--- src/rtl/burst_codec_pkg.sv ---
// burst_codec_pkg: mode/status codes, FSM states and default generator polynomial
// shared by burst_codec_seq and its LFSR divider.
package burst_codec_pkg;

  typedef enum logic [2:0] {
    MODE_IDLE   = 3'b000,
    MODE_ENCODE = 3'b001,
    MODE_DECODE = 3'b010
  } mode_e;

  typedef enum logic [1:0] {
    ST_OK     = 2'b00,
    ST_CORR   = 2'b01,
    ST_UNCORR = 2'b10
  } status_e;

  typedef enum logic [2:0] {
    IDLE,
    SHIFT,
    SYND,
    TRAP,
    FIX,
    DONE
  } state_e;

  // (x^15+1)(x^9+x^4+1)
  localparam logic [24:0] GPOLY_DEFAULT = 25'h1088211;

endpackage

--- src/rtl/burst_codec_seq_gf2_lfsr_div.sv ---
// gf2_lfsr_div: serial GF(2) divider by GPOLY. Supports plain division, division of
// the input premultiplied by x^R (systematic encoding), and a multiply-by-x^(-1) step.
module gf2_lfsr_div
  import burst_codec_pkg::*;
#(
  parameter int unsigned R     = 24,
  parameter logic [R:0]  GPOLY = GPOLY_DEFAULT
) (
  input  logic         clk,
  input  logic         rst,
  input  logic         clear,
  input  logic         shift,
  input  logic         premul,
  input  logic         bit_in,
  input  logic         inv_step,
  output logic [R-1:0] rem
);

  logic [R-1:0] rem_q, rem_d;
  logic [R-1:0] folded;
  logic         fb;

  always_comb begin
    rem_d  = rem_q;
    fb     = 1'b0;
    folded = '0;
    if (clear) begin
      rem_d = '0;
    end else if (shift) begin
      fb    = rem_q[R-1] ^ (premul & bit_in);
      rem_d = {rem_q[R-2:0], bit_in & ~premul} ^ (fb ? GPOLY[R-1:0] : '0);
    end else if (inv_step) begin
      // Adding g when bit 0 is set makes the value divisible by x; g's x^R term
      // lands in the top bit after the right shift.
      folded = rem_q ^ (rem_q[0] ? GPOLY[R-1:0] : '0);
      rem_d  = {rem_q[0], folded[R-1:1]};
    end
  end

  always_ff @(posedge clk) begin
    if (!rst) rem_q <= '0;
    else      rem_q <= rem_d;
  end

  assign rem = rem_q;

endmodule

--- src/rtl/burst_codec_seq.sv ---
// burst_codec_seq: handshaked sequential Fire-code encoder / error-trapping decoder.
// Optional macro BURST_CODEC_STATS_EN adds saturating corr_cnt / uncorr_cnt outputs.
module burst_codec_seq
  import burst_codec_pkg::*;
#(
  parameter int unsigned N     = 64,
  parameter int unsigned K     = 40,
  parameter int unsigned B     = 8,
  parameter logic [N-K:0] GPOLY = GPOLY_DEFAULT
) (
  input  logic                 clk,
  input  logic                 rst,
  input  logic [2:0]           mode,
  input  logic                 start,
  input  logic [N-1:0]         data_in,
  output logic                 busy,
  output logic                 done,
  output logic [N-1:0]         data_out,
  output logic [1:0]           status,
  output logic [$clog2(N)-1:0] burst_pos
`ifdef BURST_CODEC_STATS_EN
  ,
  output logic [15:0]          corr_cnt,
  output logic [15:0]          uncorr_cnt
`endif
);

  localparam int unsigned   R      = N - K;
  localparam int unsigned   PW     = $clog2(N);
  localparam logic [PW-1:0] K_LAST = PW'(K - 1);
  localparam logic [PW-1:0] N_LAST = PW'(N - 1);

  state_e         state_q, state_d;
  logic [PW-1:0]  cnt_q, cnt_d;
  logic           is_dec_q, is_dec_d;
  logic [N-1:0]   cw_q, cw_d;
  logic           hit_q, hit_d;
  logic [PW-1:0]  hit_pos_q, hit_pos_d;
  logic [B-1:0]   hit_pat_q, hit_pat_d;
  logic [N-1:0]   res_data_q, res_data_d;
  logic [1:0]     res_status_q, res_status_d;
  logic [PW-1:0]  res_pos_q, res_pos_d;
  logic [N-1:0]   data_out_q, data_out_d;
  logic [1:0]     status_q, status_d;
  logic [PW-1:0]  burst_pos_q, burst_pos_d;
  logic           done_q, done_d;

  logic           div_clear, div_shift, div_premul, div_bit, div_inv;
  logic [R-1:0]   rem;
  logic [PW-1:0]  sel;
  logic           accept;
  logic [N+B-1:0] burst_wide;
  logic [N-1:0]   fixed_cw;

  gf2_lfsr_div #(
    .R     (R),
    .GPOLY (GPOLY)
  ) u_div (
    .clk      (clk),
    .rst      (rst),
    .clear    (div_clear),
    .shift    (div_shift),
    .premul   (div_premul),
    .bit_in   (div_bit),
    .inv_step (div_inv),
    .rem      (rem)
  );

  assign accept     = start && (mode == MODE_ENCODE || mode == MODE_DECODE);
  // Bits shifted beyond N mean the trapped burst does not lie inside the codeword.
  assign burst_wide = {{N{1'b0}}, hit_pat_q} << hit_pos_q;
  assign fixed_cw   = cw_q ^ burst_wide[N-1:0];

  always_comb begin
    state_d      = state_q;
    cnt_d        = cnt_q;
    is_dec_d     = is_dec_q;
    cw_d         = cw_q;
    hit_d        = hit_q;
    hit_pos_d    = hit_pos_q;
    hit_pat_d    = hit_pat_q;
    res_data_d   = res_data_q;
    res_status_d = res_status_q;
    res_pos_d    = res_pos_q;
    data_out_d   = data_out_q;
    status_d     = status_q;
    burst_pos_d  = burst_pos_q;
    done_d       = 1'b0;
    div_clear    = 1'b0;
    div_shift    = 1'b0;
    div_premul   = 1'b0;
    div_bit      = 1'b0;
    div_inv      = 1'b0;
    sel          = '0;

    unique case (state_q)
      IDLE: begin
        if (accept) begin
          is_dec_d  = (mode == MODE_DECODE);
          cw_d      = data_in;
          cnt_d     = '0;
          hit_d     = 1'b0;
          hit_pos_d = '0;
          hit_pat_d = '0;
          div_clear = 1'b1;
          state_d   = (mode == MODE_DECODE) ? SYND : SHIFT;
        end
      end
      SHIFT: begin
        sel        = K_LAST - cnt_q;
        div_shift  = 1'b1;
        div_premul = 1'b1;
        div_bit    = cw_q[sel];
        cnt_d      = cnt_q + PW'(1);
        if (cnt_q == K_LAST) begin
          cnt_d   = '0;
          state_d = DONE;
        end
      end
      SYND: begin
        sel       = N_LAST - cnt_q;
        div_shift = 1'b1;
        div_bit   = cw_q[sel];
        cnt_d     = cnt_q + PW'(1);
        if (cnt_q == N_LAST) begin
          cnt_d   = '0;
          state_d = TRAP;
        end
      end
      TRAP: begin
        div_inv = 1'b1;
        if (!hit_q && (rem >> B) == '0) begin
          hit_d     = 1'b1;
          hit_pos_d = cnt_q;
          hit_pat_d = rem[B-1:0];
        end
        cnt_d = cnt_q + PW'(1);
        if (cnt_q == N_LAST) begin
          cnt_d   = '0;
          state_d = FIX;
        end
      end
      FIX: begin
        // A zero syndrome always traps at j=0 with an all-zero pattern.
        if (hit_q && hit_pat_q == '0) begin
          res_data_d   = {{R{1'b0}}, cw_q[N-1:R]};
          res_status_d = ST_OK;
          res_pos_d    = '0;
        end else if (hit_q && burst_wide[N+B-1:N] == '0) begin
          res_data_d   = {{R{1'b0}}, fixed_cw[N-1:R]};
          res_status_d = ST_CORR;
          res_pos_d    = hit_pos_q;
        end else begin
          res_data_d   = {{R{1'b0}}, cw_q[N-1:R]};
          res_status_d = ST_UNCORR;
          res_pos_d    = '0;
        end
        state_d = DONE;
      end
      DONE: begin
        done_d = 1'b1;
        if (is_dec_q) begin
          data_out_d  = res_data_q;
          status_d    = res_status_q;
          burst_pos_d = res_pos_q;
        end else begin
          data_out_d  = {cw_q[K-1:0], rem};
          status_d    = ST_OK;
          burst_pos_d = '0;
        end
        state_d = IDLE;
      end
      default: state_d = IDLE;
    endcase
  end

  always_ff @(posedge clk) begin
    if (!rst) begin
      state_q      <= IDLE;
      cnt_q        <= '0;
      is_dec_q     <= 1'b0;
      cw_q         <= '0;
      hit_q        <= 1'b0;
      hit_pos_q    <= '0;
      hit_pat_q    <= '0;
      res_data_q   <= '0;
      res_status_q <= '0;
      res_pos_q    <= '0;
      data_out_q   <= '0;
      status_q     <= '0;
      burst_pos_q  <= '0;
      done_q       <= 1'b0;
    end else begin
      state_q      <= state_d;
      cnt_q        <= cnt_d;
      is_dec_q     <= is_dec_d;
      cw_q         <= cw_d;
      hit_q        <= hit_d;
      hit_pos_q    <= hit_pos_d;
      hit_pat_q    <= hit_pat_d;
      res_data_q   <= res_data_d;
      res_status_q <= res_status_d;
      res_pos_q    <= res_pos_d;
      data_out_q   <= data_out_d;
      status_q     <= status_d;
      burst_pos_q  <= burst_pos_d;
      done_q       <= done_d;
    end
  end

  assign busy      = (state_q != IDLE);
  assign done      = done_q;
  assign data_out  = data_out_q;
  assign status    = status_q;
  assign burst_pos = burst_pos_q;

`ifdef BURST_CODEC_STATS_EN
  logic [15:0] corr_cnt_q, corr_cnt_d;
  logic [15:0] uncorr_cnt_q, uncorr_cnt_d;

  always_comb begin
    corr_cnt_d   = corr_cnt_q;
    uncorr_cnt_d = uncorr_cnt_q;
    if (state_q == DONE && is_dec_q) begin
      if (res_status_q == ST_CORR && corr_cnt_q != '1)
        corr_cnt_d = corr_cnt_q + 16'd1;
      if (res_status_q == ST_UNCORR && uncorr_cnt_q != '1)
        uncorr_cnt_d = uncorr_cnt_q + 16'd1;
    end
  end

  always_ff @(posedge clk) begin
    if (!rst) begin
      corr_cnt_q   <= '0;
      uncorr_cnt_q <= '0;
    end else begin
      corr_cnt_q   <= corr_cnt_d;
      uncorr_cnt_q <= uncorr_cnt_d;
    end
  end

  assign corr_cnt   = corr_cnt_q;
  assign uncorr_cnt = uncorr_cnt_q;
`endif

endmodule

--- config.mk ---
export PLATFORM = asap7
export DESIGN_NAME = burst_codec_seq
export DESIGN_NICKNAME = d
export VERILOG_FILES = /design/src/rtl/burst_codec_pkg.sv /design/src/rtl/burst_codec_seq_gf2_lfsr_div.sv /design/src/rtl/burst_codec_seq.sv
export SDC_FILE = /design/constraint.sdc
export NUM_CORES = 1
export LEC_CHECK = 0
export BUFFER_PORTS_ARGS = -buffer_cell BUFx2_ASAP7_75t_R
export CORE_MARGIN = 1
export CORE_UTILIZATION = 60
export CORNER = BC
export DETAILED_ROUTE_END_ITERATION = 10
export MAX_ROUTING_LAYER = M5
export PLACE_DENSITY = 0.83
export SKIP_CTS_REPAIR_TIMING = 1
export SLEW_MARGIN = 20
export SYNTH_ARGS = -nofsm -noshare
export SYNTH_HDL_FRONTEND = slang
export SYNTH_SLANG_ARGS = --single-unit
--- constraint.sdc ---
# times in ps, capacitances in fF
create_clock -name clk -period 330 [get_ports clk]
set_clock_uncertainty 20 [all_clocks]
set_input_delay 33 -clock clk [delete_from_list [all_inputs] [get_ports clk]]
set_output_delay 33 -clock clk [all_outputs]
set_load 1 [all_outputs]
[Yosys cells after proc, flatten, opt, wreduce, memory -nomap -nowiden]
Cells that the tools add are included.
Cells by class
  add/sub/neg operators: 3
  magnitude comparators: 2
  equal/unequal tests: 14
  shifts and indexed selects: 1
  muxes and demuxes: 42
  bitwise gates (word level): 8
  reductions and logical operators: 21
Operators by type and width (number)
  40-bit two-way mux: 2
  8-bit by 6-bit left shift with 72-bit output: 1
  64-bit two-way mux: 1
  64-bit bitwise XOR: 1
  24-bit two-way mux: 2
  24-bit bitwise XOR: 2
  6-bit two-way mux: 7
  20-bit two-way mux: 2
  24-bit zero test: 1
  6-bit case mux with 3 select lines: 1
  8-bit zero test: 2
  8-bit two-way mux: 2
  8-bit case mux with 2 select lines: 1
  3-bit case mux with 5 select lines: 1
  6-bit by 7-bit less-than comparator with 1-bit output (second input constant): 2
  1-bit binary-select mux with 6-bit select: 2
  6-bit equality test (second input constant): 2
  3-bit two-way mux: 4
  6-bit case mux with 2 select lines: 1
  6-bit subtractor (first input constant): 2
  1-bit two-way mux: 10
  2-bit != test (second input constant): 5
  3-bit by 2-bit equality test with 1-bit output (second input constant): 3
  2-bit two-way mux: 4
  other kinds (17): 30
Storage, ports and cells
  flip-flop bits (word level): 258
  output and inout bits: 74
  word-level logic and storage cells: 106

[Depth between registers and ports, before layout]
Gate-level depths: netlist of run 1.
  depth after elaboration: 9
  gate-level depth with buffers: 12
  depth with buffers taken out: 9

[By module]
A second synthesis of run 1 with hierarchy kept.
Second synthesis, totals
  cells, all modules: 1481
  area, all modules: 183.387 µm²
By module, submodules not included
  burst_codec_seq: times used 1, cells each 1308, area each 162.042 µm², seq. area each 61.236 µm²
  gf2_lfsr_div: times used 1, cells each 173, area each 21.345 µm², seq. area each 6.998 µm²

[Worst setup path after synthesis of run 1]
No wires, ideal clock.
  kind: reg2reg
  start: register cnt_q[0]
  end: register u_div.rem_q[15], in the netlist u_div.rem[15]
  setup time: 15.1 ps
  arrival: 262.6 ps
  path slack: 32.2 ps
  cell stages (with the launch flop): 12
  period minus slack after synthesis: 297.8 ps
  cell sequence: DFFHQNx1 > BUFx6f > BUFx12f > NAND2x1 > OA211x2 > AO21x1 > OA33x2 > AO211x2 > OA31x2 > XOR2x2 > AND3x1 > OA31x2
Between the ends
  cells in the longest elaborated chain, start to end: 9
Ends and longest elaborated chain
  start: declaration: line burst_codec_seq.sv:34  | logic [PW-1:0] cnt_q, cnt_d;
  start signal: assignment: line burst_codec_seq.sv:195  | cnt_q <= cnt_d;
  6-bit subtractor, on equally long branches: line burst_codec_seq.sv:121, burst_codec_seq.sv:110
  1-bit binary-select mux with 6-bit select, on equally long branches: line burst_codec_seq.sv:123, burst_codec_seq.sv:113
  1-bit two-way mux, on equally long branches: line burst_codec_seq.sv:123, burst_codec_seq.sv:113
  1-bit case mux with 2 select lines (*): line burst_codec_seq.sv:96  | unique case (state_q)
  1-bit AND (*): line burst_codec_seq_gf2_lfsr_div.sv:30  | fb = rem_q[R-1] ^ (premul & bit_in);
  1-bit bitwise XOR (*): line burst_codec_seq_gf2_lfsr_div.sv:30
  20-bit two-way mux (*): line burst_codec_seq_gf2_lfsr_div.sv:31  | rem_d = {rem_q[R-2:0], bit_in & ~premul} ^ (fb ? GPOLY[R-1:0] : '0);
  24-bit bitwise XOR (*): line burst_codec_seq_gf2_lfsr_div.sv:31
  24-bit two-way mux (*): line burst_codec_seq_gf2_lfsr_div.sv:29  | end else if (shift) begin
  end signal: assignment: line burst_codec_seq_gf2_lfsr_div.sv:42  | else rem_q <= rem_d;
  end: declaration: line burst_codec_seq_gf2_lfsr_div.sv:19  | logic [R-1:0] rem_q, rem_d;
Every way passes the cells marked *; elsewhere a longest branch is shown, timed or not. The select of a mux whose other input is x is not followed.
A chain may end at the register's enable or synchronous reset.

[Worst setup path after layout of run 1]
  start: register cnt_q[0]
  end: register u_div.rem_q[4], in the netlist u_div.rem[4]
The elaborated chain is that of the path after synthesis.

==> flow_metrics.py, run 1 <==
metrics = {
    "status": {
        "status": "finished clean",
    },
    "power_and_ir_drop": {
        "power_frac_seq_pct": 39.9,
        "clkPwrFrac_pct": 25.7,
        "ir_worst_vdd_v": 0.006548,
        "power_density_nw_per_um2": 16330,
        "pwr-share-comb_pct": 34.4,
        "p_switching_w": 0.001146,
        "p_leak_nw": 142.1,
        "p_sw_share_pct": 32.80,
        "p_int_w": 0.002348,
    },
    "floorplan": {
        "pin_count": 144,
        "placement_rows": 63,
        "core_area_sq_um": 292.1,
        "die_h_microns": 19.24,
        "die_x_microns": 19.24,
        "dieArea_sq_um": 370.1,
        "start_util_pct": 61.05,
    },
    "worst_setup_path": {
        "crit_fanout": 24,
        "crit_required_ps": 374,
        "cp-start-kind": "register",
        "crit_path_start": "cnt_q[0]",
        "end_kind": "register",
        "r2r_start": "cnt_q[0]",
        "cp.arrival_ps": 365,
        "crit_type": "register to register",
    },
    "routing": {
        "drtIter0Drc": 490,
        "wire_per_inst_microns": 2.560,
        "vias": 14990,
        "drt_first_pass_iters": 4,
        "antenna_left": 0,
        "drt_wl_total_mm": 4.862,
        "via_per_inst": 7.892,
        "drc": 0,
    },
    "global_routing": {
        "grt_usage_pct": 17.39,
        "grt_max_degree": 114,
        "grt_pass1_vias": 11790,
        "grt_overflow": 0,
        "grt_pass1_wl_mm": 6.317,
    },
    "placement": {
        "place_hpwl_mm": 3.102,
        "post-place-ws_ps": 10.60,
        "io_buffer_count": 143,
        "place_area_sq_um": 188.0,
        "gp_congestion": 0.8173,
    },
    "sta": {
        "tightest_slew_ps": 184.3,
        "hold_slack_ps": 3.829,
        "max_freq_ghz": 3.114,
        "slew_violations": 0,
        "setup_slack_ps": 8.829,
        "relSlewSlack_pct": 42.41,
        "finalSetupViolCount": 0,
        "fin_tns_setup_ps": 0,
        "fin_crit_ps": 321.2,
        "rsz0062_at_grt": "no",
        "finalHoldViolations": 0,
        "fin_crit_sh_pct": 97.32,
    },
    "clocking": {
        "cts_buffer_depth": 3,
        "clk_latency_ps": 77,
        "cts.htree.levels": 1,
        "ctsRootBufferMaster": "BUFx4",
        "clk_pin_slew_ps": 14,
        "clock-sinks": 234,
        "numCtsBuffers": 27,
        "cts_tree": "done",
    },
    "cells_and_area": {
        "drive_gt1_share_pct": 47.38,
        "fin_area_sq_um": 214.0,
        "fin_nets": 1822,
        "synthToLayoutAreaGrowth_pct": 20.02,
        "num_antenna_cells": 0,
    },
    "yosys": {
        "synthArstFlopShare_pct": 0,
        "yosysWarningCount": 1,
        "synth_nets": 1456,
        "syn_inst": 1386,
        "yosys.area.top_type_share_pct": 38.27,
        "synth_area_leaders": "DFFHQNx1 38%, OA211x2 9.1%, OAI22x1 6.4%",
        "synth.largest_area_cell": "DFFHQNx1",
        "synth.avg_cell_area_sq_um": 0.1287,
        "synth_area_sq_um": 178.3,
        "synthFlopType": "DFFHQNx1",
        "yosysSeqAreaShare_pct": 38.27,
        "ys_seq_elements": 234,
        "synth_cell_type_count": 40,
    },
    "min_path": {
        "hp-start": "data_in[29]",
        "hold_path.class": "input pin to register",
    },
    "flow_run": {
        "maxCapViolations": 0,
    },
}
[power groups by stage]
| stage | logic [W] | registers, W | clock network [W] |
|---|---|---|---|
| 4_1_cts | 0.00109 | 0.00139 | 0.000889 |
| 2_1_floorplan | 0.00101 | 0.00138 | 0 |
| 3_3_place_gp | 0.00108 | 0.00142 | 0 |
| 6_report | 0.00120 | 0.00139 | 0.000900 |
| 5_1_grt | 0.00124 | 0.00140 | 0.000930 |
| 3_5_place_dp | 0.00109 | 0.00142 | 0 |
[worst max-delay path, stage by stage (launching register included)]
cell and delay (ps):
DFFHQNx2 55, BUFx6f 25, NAND2x1 9, OA211x2 28, AO21x1 18, OR3x1 20
OA211x2 26, OA31x2 19, XOR2x2 39, AND3x1 22, OA31x2 21
[flip-flops by register name (all words and copies together) (netlist names)]
signal / cells
done: 1
hit_pos_q: 6
status: 2
is_dec_q: 1
res_data_q: 40
hit_pat_q: 8
res_status_q: 2
burst_pos: 6
cnt_q: 6
u_div.rem: 24
cw_q: 64
state_q: 3
data_out: 64
hit_q: 1
res_pos_q: 6
[path summary, 6_finish.rpt]
| kind | endpoint | slack (ps) | cells after the start |
|---|---|---|---|
| worst max-delay path | u_div.rem[4] | 9 | 10 |
| worst min-delay path | cw_q[29] | 4 | 6 |
| worst max register to register | u_div.rem[4] | 9 | 10 |
| worst min register to register | data_out[42] | 15 | 1 |
[placed cells by master, fill, tap and decap left out, types with 15 or more instances in the layout]
master / n
NAND2x1: 105
OR3x1: 51
OA211x2: 139
BUFx2: 414
BUFx3: 37
AOI211x1: 15
OAI22x1: 78
OR2x2: 19
NOR2x1: 35
AND2x2: 95
DFFHQNx1: 233
OA21x2: 26
AO21x1: 122
AO32x1: 17
AND3x1: 66
XNOR2x2: 30
BUFx8: 24
INVx1: 159
[cells by family after synthesis]
| logic type | synth area share, % |
|---|---|
| compound gates | 28.83 |
| simple gates | 20.52 |
| buf+inv | 8.872 |
| flops | 38.27 |
| xor+xnor | 3.516 |
[area by class of cell]
cell class / instances / area, sq um
multi-input combinational: 880 / 94.38
fill: 1258 / 78.08
sequential: 234 / 68.25
timing repair buffer: 449 / 33.78
inverter: 160 / 7.013
clock buffer: 47 / 6.678
tap: 126 / 3.674
clock inverter: 3 / 0.2479
[Yosys cell counts (all sizes together), types with 8 or more instances]
cell / instances
INV: 160
XNOR2: 31
OR3: 53
AND4: 9
OAI22: 78
AOI211: 15
OAI21: 8
OR2: 19
DFFHQN: 234
AND2: 96
XOR2: 8
NAND2: 107
AND3: 66
AND5: 9
OA31: 8
BUF: 112
OA211: 139
AO32: 17
OA21: 26
AO21: 122
NOR2: 36
[layer usage]
metal,vias to the layer above,GRT usage [%],wire length (microns)
M7,-,-,0
M6,0,-,0
M5,0,2.825,172
M4,177,3.854,738
M3,1484,24.51,2376
M2,7775,34.16,1573
M1,5551,-,-
[through the flow]
stage / total power, W / utilization (%) / cells
2_1_floorplan: 0.002386 / - / 1386
3_3_place_gp: 0.002500 / 64.36 / 1587
3_5_place_dp: 0.002510 / 64.36 / 1587
4_1_cts: 0.003370 / 66.73 / 1637
5_1_grt: 0.003564 / 73.27 / 1899
6_report: 0.003495 / 73.27 / 1899
Note: power is estimated with default switching activity, not from simulation.
==> inputs of run 2 (changes only) <==
--- a/config.mk
+++ b/config.mk
@@ -6,12 +6,14 @@
 export NUM_CORES = 1
 export LEC_CHECK = 0
 export BUFFER_PORTS_ARGS = -buffer_cell BUFx2_ASAP7_75t_R
+export CORE_ASPECT_RATIO = 1.25
 export CORE_MARGIN = 1
-export CORE_UTILIZATION = 60
+export CORE_UTILIZATION = 61
 export CORNER = BC
+export CTS_BUF_LIST = BUFx2_ASAP7_75t_R BUFx4_ASAP7_75t_R BUFx8_ASAP7_75t_R
 export DETAILED_ROUTE_END_ITERATION = 10
 export MAX_ROUTING_LAYER = M5
-export PLACE_DENSITY = 0.83
+export PLACE_DENSITY = 0.84
 export SKIP_CTS_REPAIR_TIMING = 1
 export SLEW_MARGIN = 20
 export SYNTH_ARGS = -nofsm -noshare
==> run 2 against run 1 <==
  * Power fell by 1.2%
  * Cell area down 0.50%
  * Cell count shrank 0.11%
  * Die area fell by 1.4%
  * Combinational power about the same
  * Core utilization grew 0.72 points
  * Non-clock buffer count is 10 lower
  * Highest routed layer unchanged
  * Worst setup slack worse by 4.4 ps
  * Via count up 1.0%
==> flow_metrics.py, run 2 (synthesized netlist as in run 1, its figures left out) <==
metrics = {
    "sta": {
        "finalSetupViolCount": 0,
        "max_freq_ghz": 3.072,
        "fin_crit_ps": 325.5,
        "finalHoldViolations": 0,
        "tightest_slew_ps": 175.3,
        "fin_crit_sh_pct": 98.64,
        "slew_violations": 0,
        "fin_tns_setup_ps": 0,
        "relSlewSlack_pct": 45.21,
    },
    "global_routing": {
        "grt_pass1_vias": 11750,
        "grt_overflow": 0,
        "grt_pass1_wl_mm": 6.252,
        "grt_max_degree": 93,
        "grt_usage_pct": 17.01,
    },
    "cells_and_area": {
        "finalNonFillerCells": 1897,
        "synthToLayoutAreaGrowth_pct": 19.43,
        "layout_common_cells": "411 x BUFx2, 233 x DFFHQNx1, 159 x INVx1",
        "utilization_pct": 73.99,
        "final_common_cell": "BUFx2",
        "nFillCells": 1201,
        "fin_nets": 1810,
        "drive_gt1_share_pct": 46.90,
        "seq_area_sq_um": 68.25,
        "num_antenna_cells": 0,
        "fin_area_sq_um": 213.0,
        "multi_input_area_sq_um": 94.38,
    },
    "worst_setup_path": {
        "end_kind": "register",
        "crit_required_ps": 376,
        "crit_fanout": 10,
        "cp-start-kind": "register",
        "crit_type": "register to register",
        "r2r_cells": 9,
        "cp.arrival_ps": 372,
    },
    "placement": {
        "placed_cells": 1594,
        "place_hpwl_mm": 3.047,
        "io_buffer_count": 143,
        "gp_congestion": 0.6973,
        "place_area_sq_um": 187.8,
    },
    "flow_run": {
        "maxCapViolations": 0,
    },
    "routing": {
        "drt_wl_total_mm": 4.996,
        "vias": 15140,
        "drt_first_pass_iters": 4,
        "antenna_left": 0,
        "drtIter0Drc": 536,
        "via_per_inst": 7.980,
        "drc": 0,
        "wire_per_inst_microns": 2.634,
    },
    "power_and_ir_drop": {
        "clkPwrFrac_pct": 24.4,
        "p_leak_nw": 140.7,
        "pwr-share-comb_pct": 35.1,
        "p_sw_share_pct": 33.21,
        "ir_worst_vdd_v": 0.006951,
        "power_density_nw_per_um2": 16210,
        "power_frac_seq_pct": 40.5,
        "p_switching_w": 0.001146,
        "p_int_w": 0.002305,
    },
    "floorplan": {
        "die_x_microns": 17.29,
        "core_area_sq_um": 287.8,
        "die_h_microns": 21.12,
        "dieArea_sq_um": 365.1,
        "start_util_pct": 61.96,
        "placement_rows": 70,
        "pin_count": 144,
    },
    "clocking": {
        "ctsRootBufferMaster": "BUFx4",
        "numCtsBuffers": 25,
        "clk_pin_slew_ps": 13,
        "cts.htree.levels": 1,
        "cts_buffer_depth": 3,
        "cts_tree": "done",
        "clock-sinks": 234,
        "clk_latency_ps": 77,
    },
    "min_path": {
        "hold_path.class": "input pin to register",
        "hold_depth": 5,
    },
    "status": {
        "status": "finished clean",
    },
}
==> run 2: cell count changes in the layout (fill, tap and decap cells not counted), sizes merged <==
cell,before,now
BUF,496,480
==> run 2: through the flow <==
| stage | worst slack [ps] | power [W] | hold WS, ps |
|---|---|---|---|
| floorplan | 32.22 | 0.002386 | 14.37 |
| global placement | 12.54 | 0.002494 | 15.15 |
| detailed placement | 9.622 | 0.002507 | 15.26 |
| CTS | 11.83 | 0.003310 | -44.62 |
| global route | -0.3978 | 0.003507 | 0.6107 |
| finish | 4.475 | 0.003451 | 1.933 |
==> run 2: critical path, cell delays in order (launching register included) <==
cell and delay [ps]:
DFFHQNx1 60, NOR2x1 29, OA211x2 35, AO21x1 19, OA33x2 31, AO211x2 18, OA31x2 20, XOR2x2 39
AND3x1 22, OA31x2 22
==> run 2: routing by layer <==
layer	track usage [%]	wire length, microns	vias up
M1	-	-	5523
M2	30.72	1490	7895
M3	27.35	2598	1486
M4	2.822	672	235
M5	2.509	234	0
M6	-	0	0
M7	-	0	-
==> run 2: cell type report <==
type,instances,area share [%]
Multi-Input combinational cell,880,44.32
Tap cell,140,1.917
Timing Repair Buffer,439,15.47
Sequential cell,234,32.05
Clock buffer,41,2.834
Inverter,160,3.293
Clock inverter,3,0.1164
==> run 2: power by group through the flow <==
stage          sequential, W  combinational, W  clock [W]
4_1_cts              0.00139           0.00108   0.000834
5_1_grt              0.00140           0.00124   0.000868
2_1_floorplan        0.00138           0.00101          0
6_report             0.00140           0.00121   0.000843
3_5_place_dp         0.00143           0.00108          0
3_3_place_gp         0.00143           0.00107          0
==> run 2: worst paths after layout <==
check / start / endpoint / slack, ps
worst min register to register: res_status_q[0] / status[0] / 13
worst min-delay path: mode[1] / is_dec_q / 2
worst max-delay path: cnt_q[1] / u_div.rem[9] / 4
worst max register to register: cnt_q[1] / u_div.rem[9] / 4
==> inputs of run 3 (changes only) <==
--- a/config.mk
+++ b/config.mk
@@ -8,12 +8,11 @@
 export BUFFER_PORTS_ARGS = -buffer_cell BUFx2_ASAP7_75t_R
 export CORE_ASPECT_RATIO = 1.25
 export CORE_MARGIN = 1
-export CORE_UTILIZATION = 61
+export CORE_UTILIZATION = 28
 export CORNER = BC
 export CTS_BUF_LIST = BUFx2_ASAP7_75t_R BUFx4_ASAP7_75t_R BUFx8_ASAP7_75t_R
 export DETAILED_ROUTE_END_ITERATION = 10
 export MAX_ROUTING_LAYER = M5
-export PLACE_DENSITY = 0.84
 export SKIP_CTS_REPAIR_TIMING = 1
 export SLEW_MARGIN = 20
 export SYNTH_ARGS = -nofsm -noshare
==> run 3 against run 2 <==
  * Die area rose by 100%
  * Sequential share of layout area rose by 0.16 points
  * Sequential power barely moved
  * Via count fell by 8.4%
  * Clock power rose by 10%
  * Combinational power barely moved
  * Non-clock buffer count fell by 58
  * Global-route usage fell by 7.2 points
  * Worst hold slack improved by 2.2 ps
  * Cell count rose by 0.84%
  * Core utilization fell by 40 points
  * Fmax rose by 1.4%
  * Largest power group unchanged
==> flow_metrics.py, run 3 (synthesized netlist as in run 1, its figures left out) <==
metrics = {
    "sta": {
        "fin_crit_sh_pct": 97.32,
        "fin_crit_ps": 321.2,
        "slew_violations": 0,
        "tightest_slew_ps": 232.4,
        "max_freq_ghz": 3.114,
        "fin_tns_setup_ps": 0,
        "rsz0062_at_grt": "no",
        "finalHoldViolations": 0,
        "relSlewSlack_pct": 27.39,
        "finalSetupViolCount": 0,
        "hold_slack_ps": 4.114,
    },
    "global_routing": {
        "grt_pass1_wl_mm": 7.099,
        "grt_pass1_vias": 11900,
        "grt_max_degree": 104,
        "grt_usage_pct": 9.772,
        "grt_overflow": 0,
    },
    "worst_setup_path": {
        "crit_required_ps": 364,
        "timing.critical_path.mode_cell": "OA31x2",
        "cp.arrival_ps": 356,
        "r2r_cells": 11,
        "timing.critical_path.slowest_stage_cell": "DFFHQNx2",
        "crit_type": "register to register",
        "cp-start-kind": "register",
        "path_cells": "BUFx6f, BUFx6f, NOR2x1, AO21x1, AO21x1, OA31x2, AO211x2, OA31x2, XOR2x2, AND3x1, OA31x2",
        "end_kind": "register",
        "slowest_delay_ps": 48,
        "crit_fanout": 35,
    },
    "routing": {
        "drt_wl_total_mm": 4.855,
        "antenna_left": 0,
        "wire_per_inst_microns": 2.538,
        "vias": 13870,
        "drc": 0,
        "drtIter0Drc": 312,
        "drt_first_pass_iters": 4,
        "via_per_inst": 7.248,
    },
    "cells_and_area": {
        "final_common_cell": "BUFx2",
        "num_antenna_cells": 0,
        "synthToLayoutAreaGrowth_pct": 18.85,
        "fin_nets": 1755,
        "finalNonFillerCells": 1913,
        "utilization_pct": 33.52,
        "layout_common_cells": "347 x BUFx2, 233 x DFFHQNx1, 159 x INVx1",
        "drive_gt1_share_pct": 45.28,
    },
    "floorplan": {
        "pin_count": 144,
        "placement_rows": 104,
        "core_area_sq_um": 632.3,
        "dieArea_sq_um": 742.4,
        "start_util_pct": 28.20,
        "die_x_microns": 24.57,
        "die_h_microns": 30.21,
    },
    "min_path": {
        "hold_depth": 5,
        "hold_path.class": "input pin to register",
    },
    "power_and_ir_drop": {
        "ir_worst_vdd_v": 0.004528,
        "p_leak_nw": 139.4,
        "power_density_nw_per_um2": 16560,
    },
    "placement": {
        "place_hpwl_mm": 3.591,
        "gp_congestion": 0.6570,
        "io_buffer_count": 143,
        "placed_cells": 1668,
    },
    "clocking": {
        "clock-sinks": 234,
        "numCtsBuffers": 28,
        "cts_tree": "done",
        "cts.htree.levels": 1,
        "clk_pin_slew_ps": 12,
        "ctsRootBufferMaster": "BUFx8",
        "cts_buffer_depth": 3,
        "clk_latency_ps": 65,
    },
    "status": {
        "status": "finished clean",
    },
    "flow_run": {
        "maxCapViolations": 0,
    },
}
[run 3: changes by cell type in the layout (fill, tap and decap cells not counted), sizes merged]
cell,before,now
INV,163,165
BUF,480,426
[run 3: power breakdown]
group	total (W)	internal (W)	leakage, nW	switching (W)
clock network	0.000930	0.000530	6.08	0.000400
registers	0.00139	0.00125	38.5	0.000142
logic	0.00119	0.000591	94.8	0.000597
total	0.00351	0.00237	139	0.00114
[run 3: layout make-up]
| cell class | instances | area (sq um) |
|---|---|---|
| well taps | 208 | 6.065 |
| fillers | 2890 | 420.4 |
| inverters | 160 | 7.013 |
| multi-input cells | 880 | 94.38 |
| flip-flops and latches | 234 | 68.25 |
| clock buffers | 45 | 6.955 |
| clock inverters | 5 | 0.3353 |
| repair buffers | 381 | 28.93 |
[run 3: metal layers]
| layer | track usage (%) | up-vias | routed length (microns) |
|---|---|---|---|
| M7 | - | - | 0 |
| M6 | - | 0 | 0 |
| M5 | 1.710 | 0 | 140 |
| M4 | 1.912 | 132 | 422 |
| M3 | 14.16 | 779 | 2238 |
| M2 | 18.87 | 7539 | 2055 |
| M1 | - | 5416 | - |
[run 3: path summary, 6_finish.rpt]
check	start	to	slack, ps
setup reg to reg	cnt_q[0]	u_div.rem[9]	9
hold reg to reg	cw_q[20]	data_out[44]	15
setup / recovery	cnt_q[0]	u_div.rem[9]	9
hold / removal	data_in[24]	cw_q[24]	4
[run 3: critical path: cells and delay by family (launching register included)]
kind                      cells  cell delay [ps]
xor gates and xnor gates      1               39
AOI/OAI and AO/OA             6              110
DFF                           1               48
buffers and inverters         2               51
and+or+nand+nor               2               30
[run 3: metrics by stage]
stage	cell area (sq um)	worst slack, ps	power (W)
finish	211.9	8.836	0.003509
CTS	197.7	14.78	0.003444
global placement	190.4	15.20	0.002528
floorplan	178.3	32.22	0.002386
global route	211.9	1.197	0.003612
detailed placement	190.4	13.65	0.002534
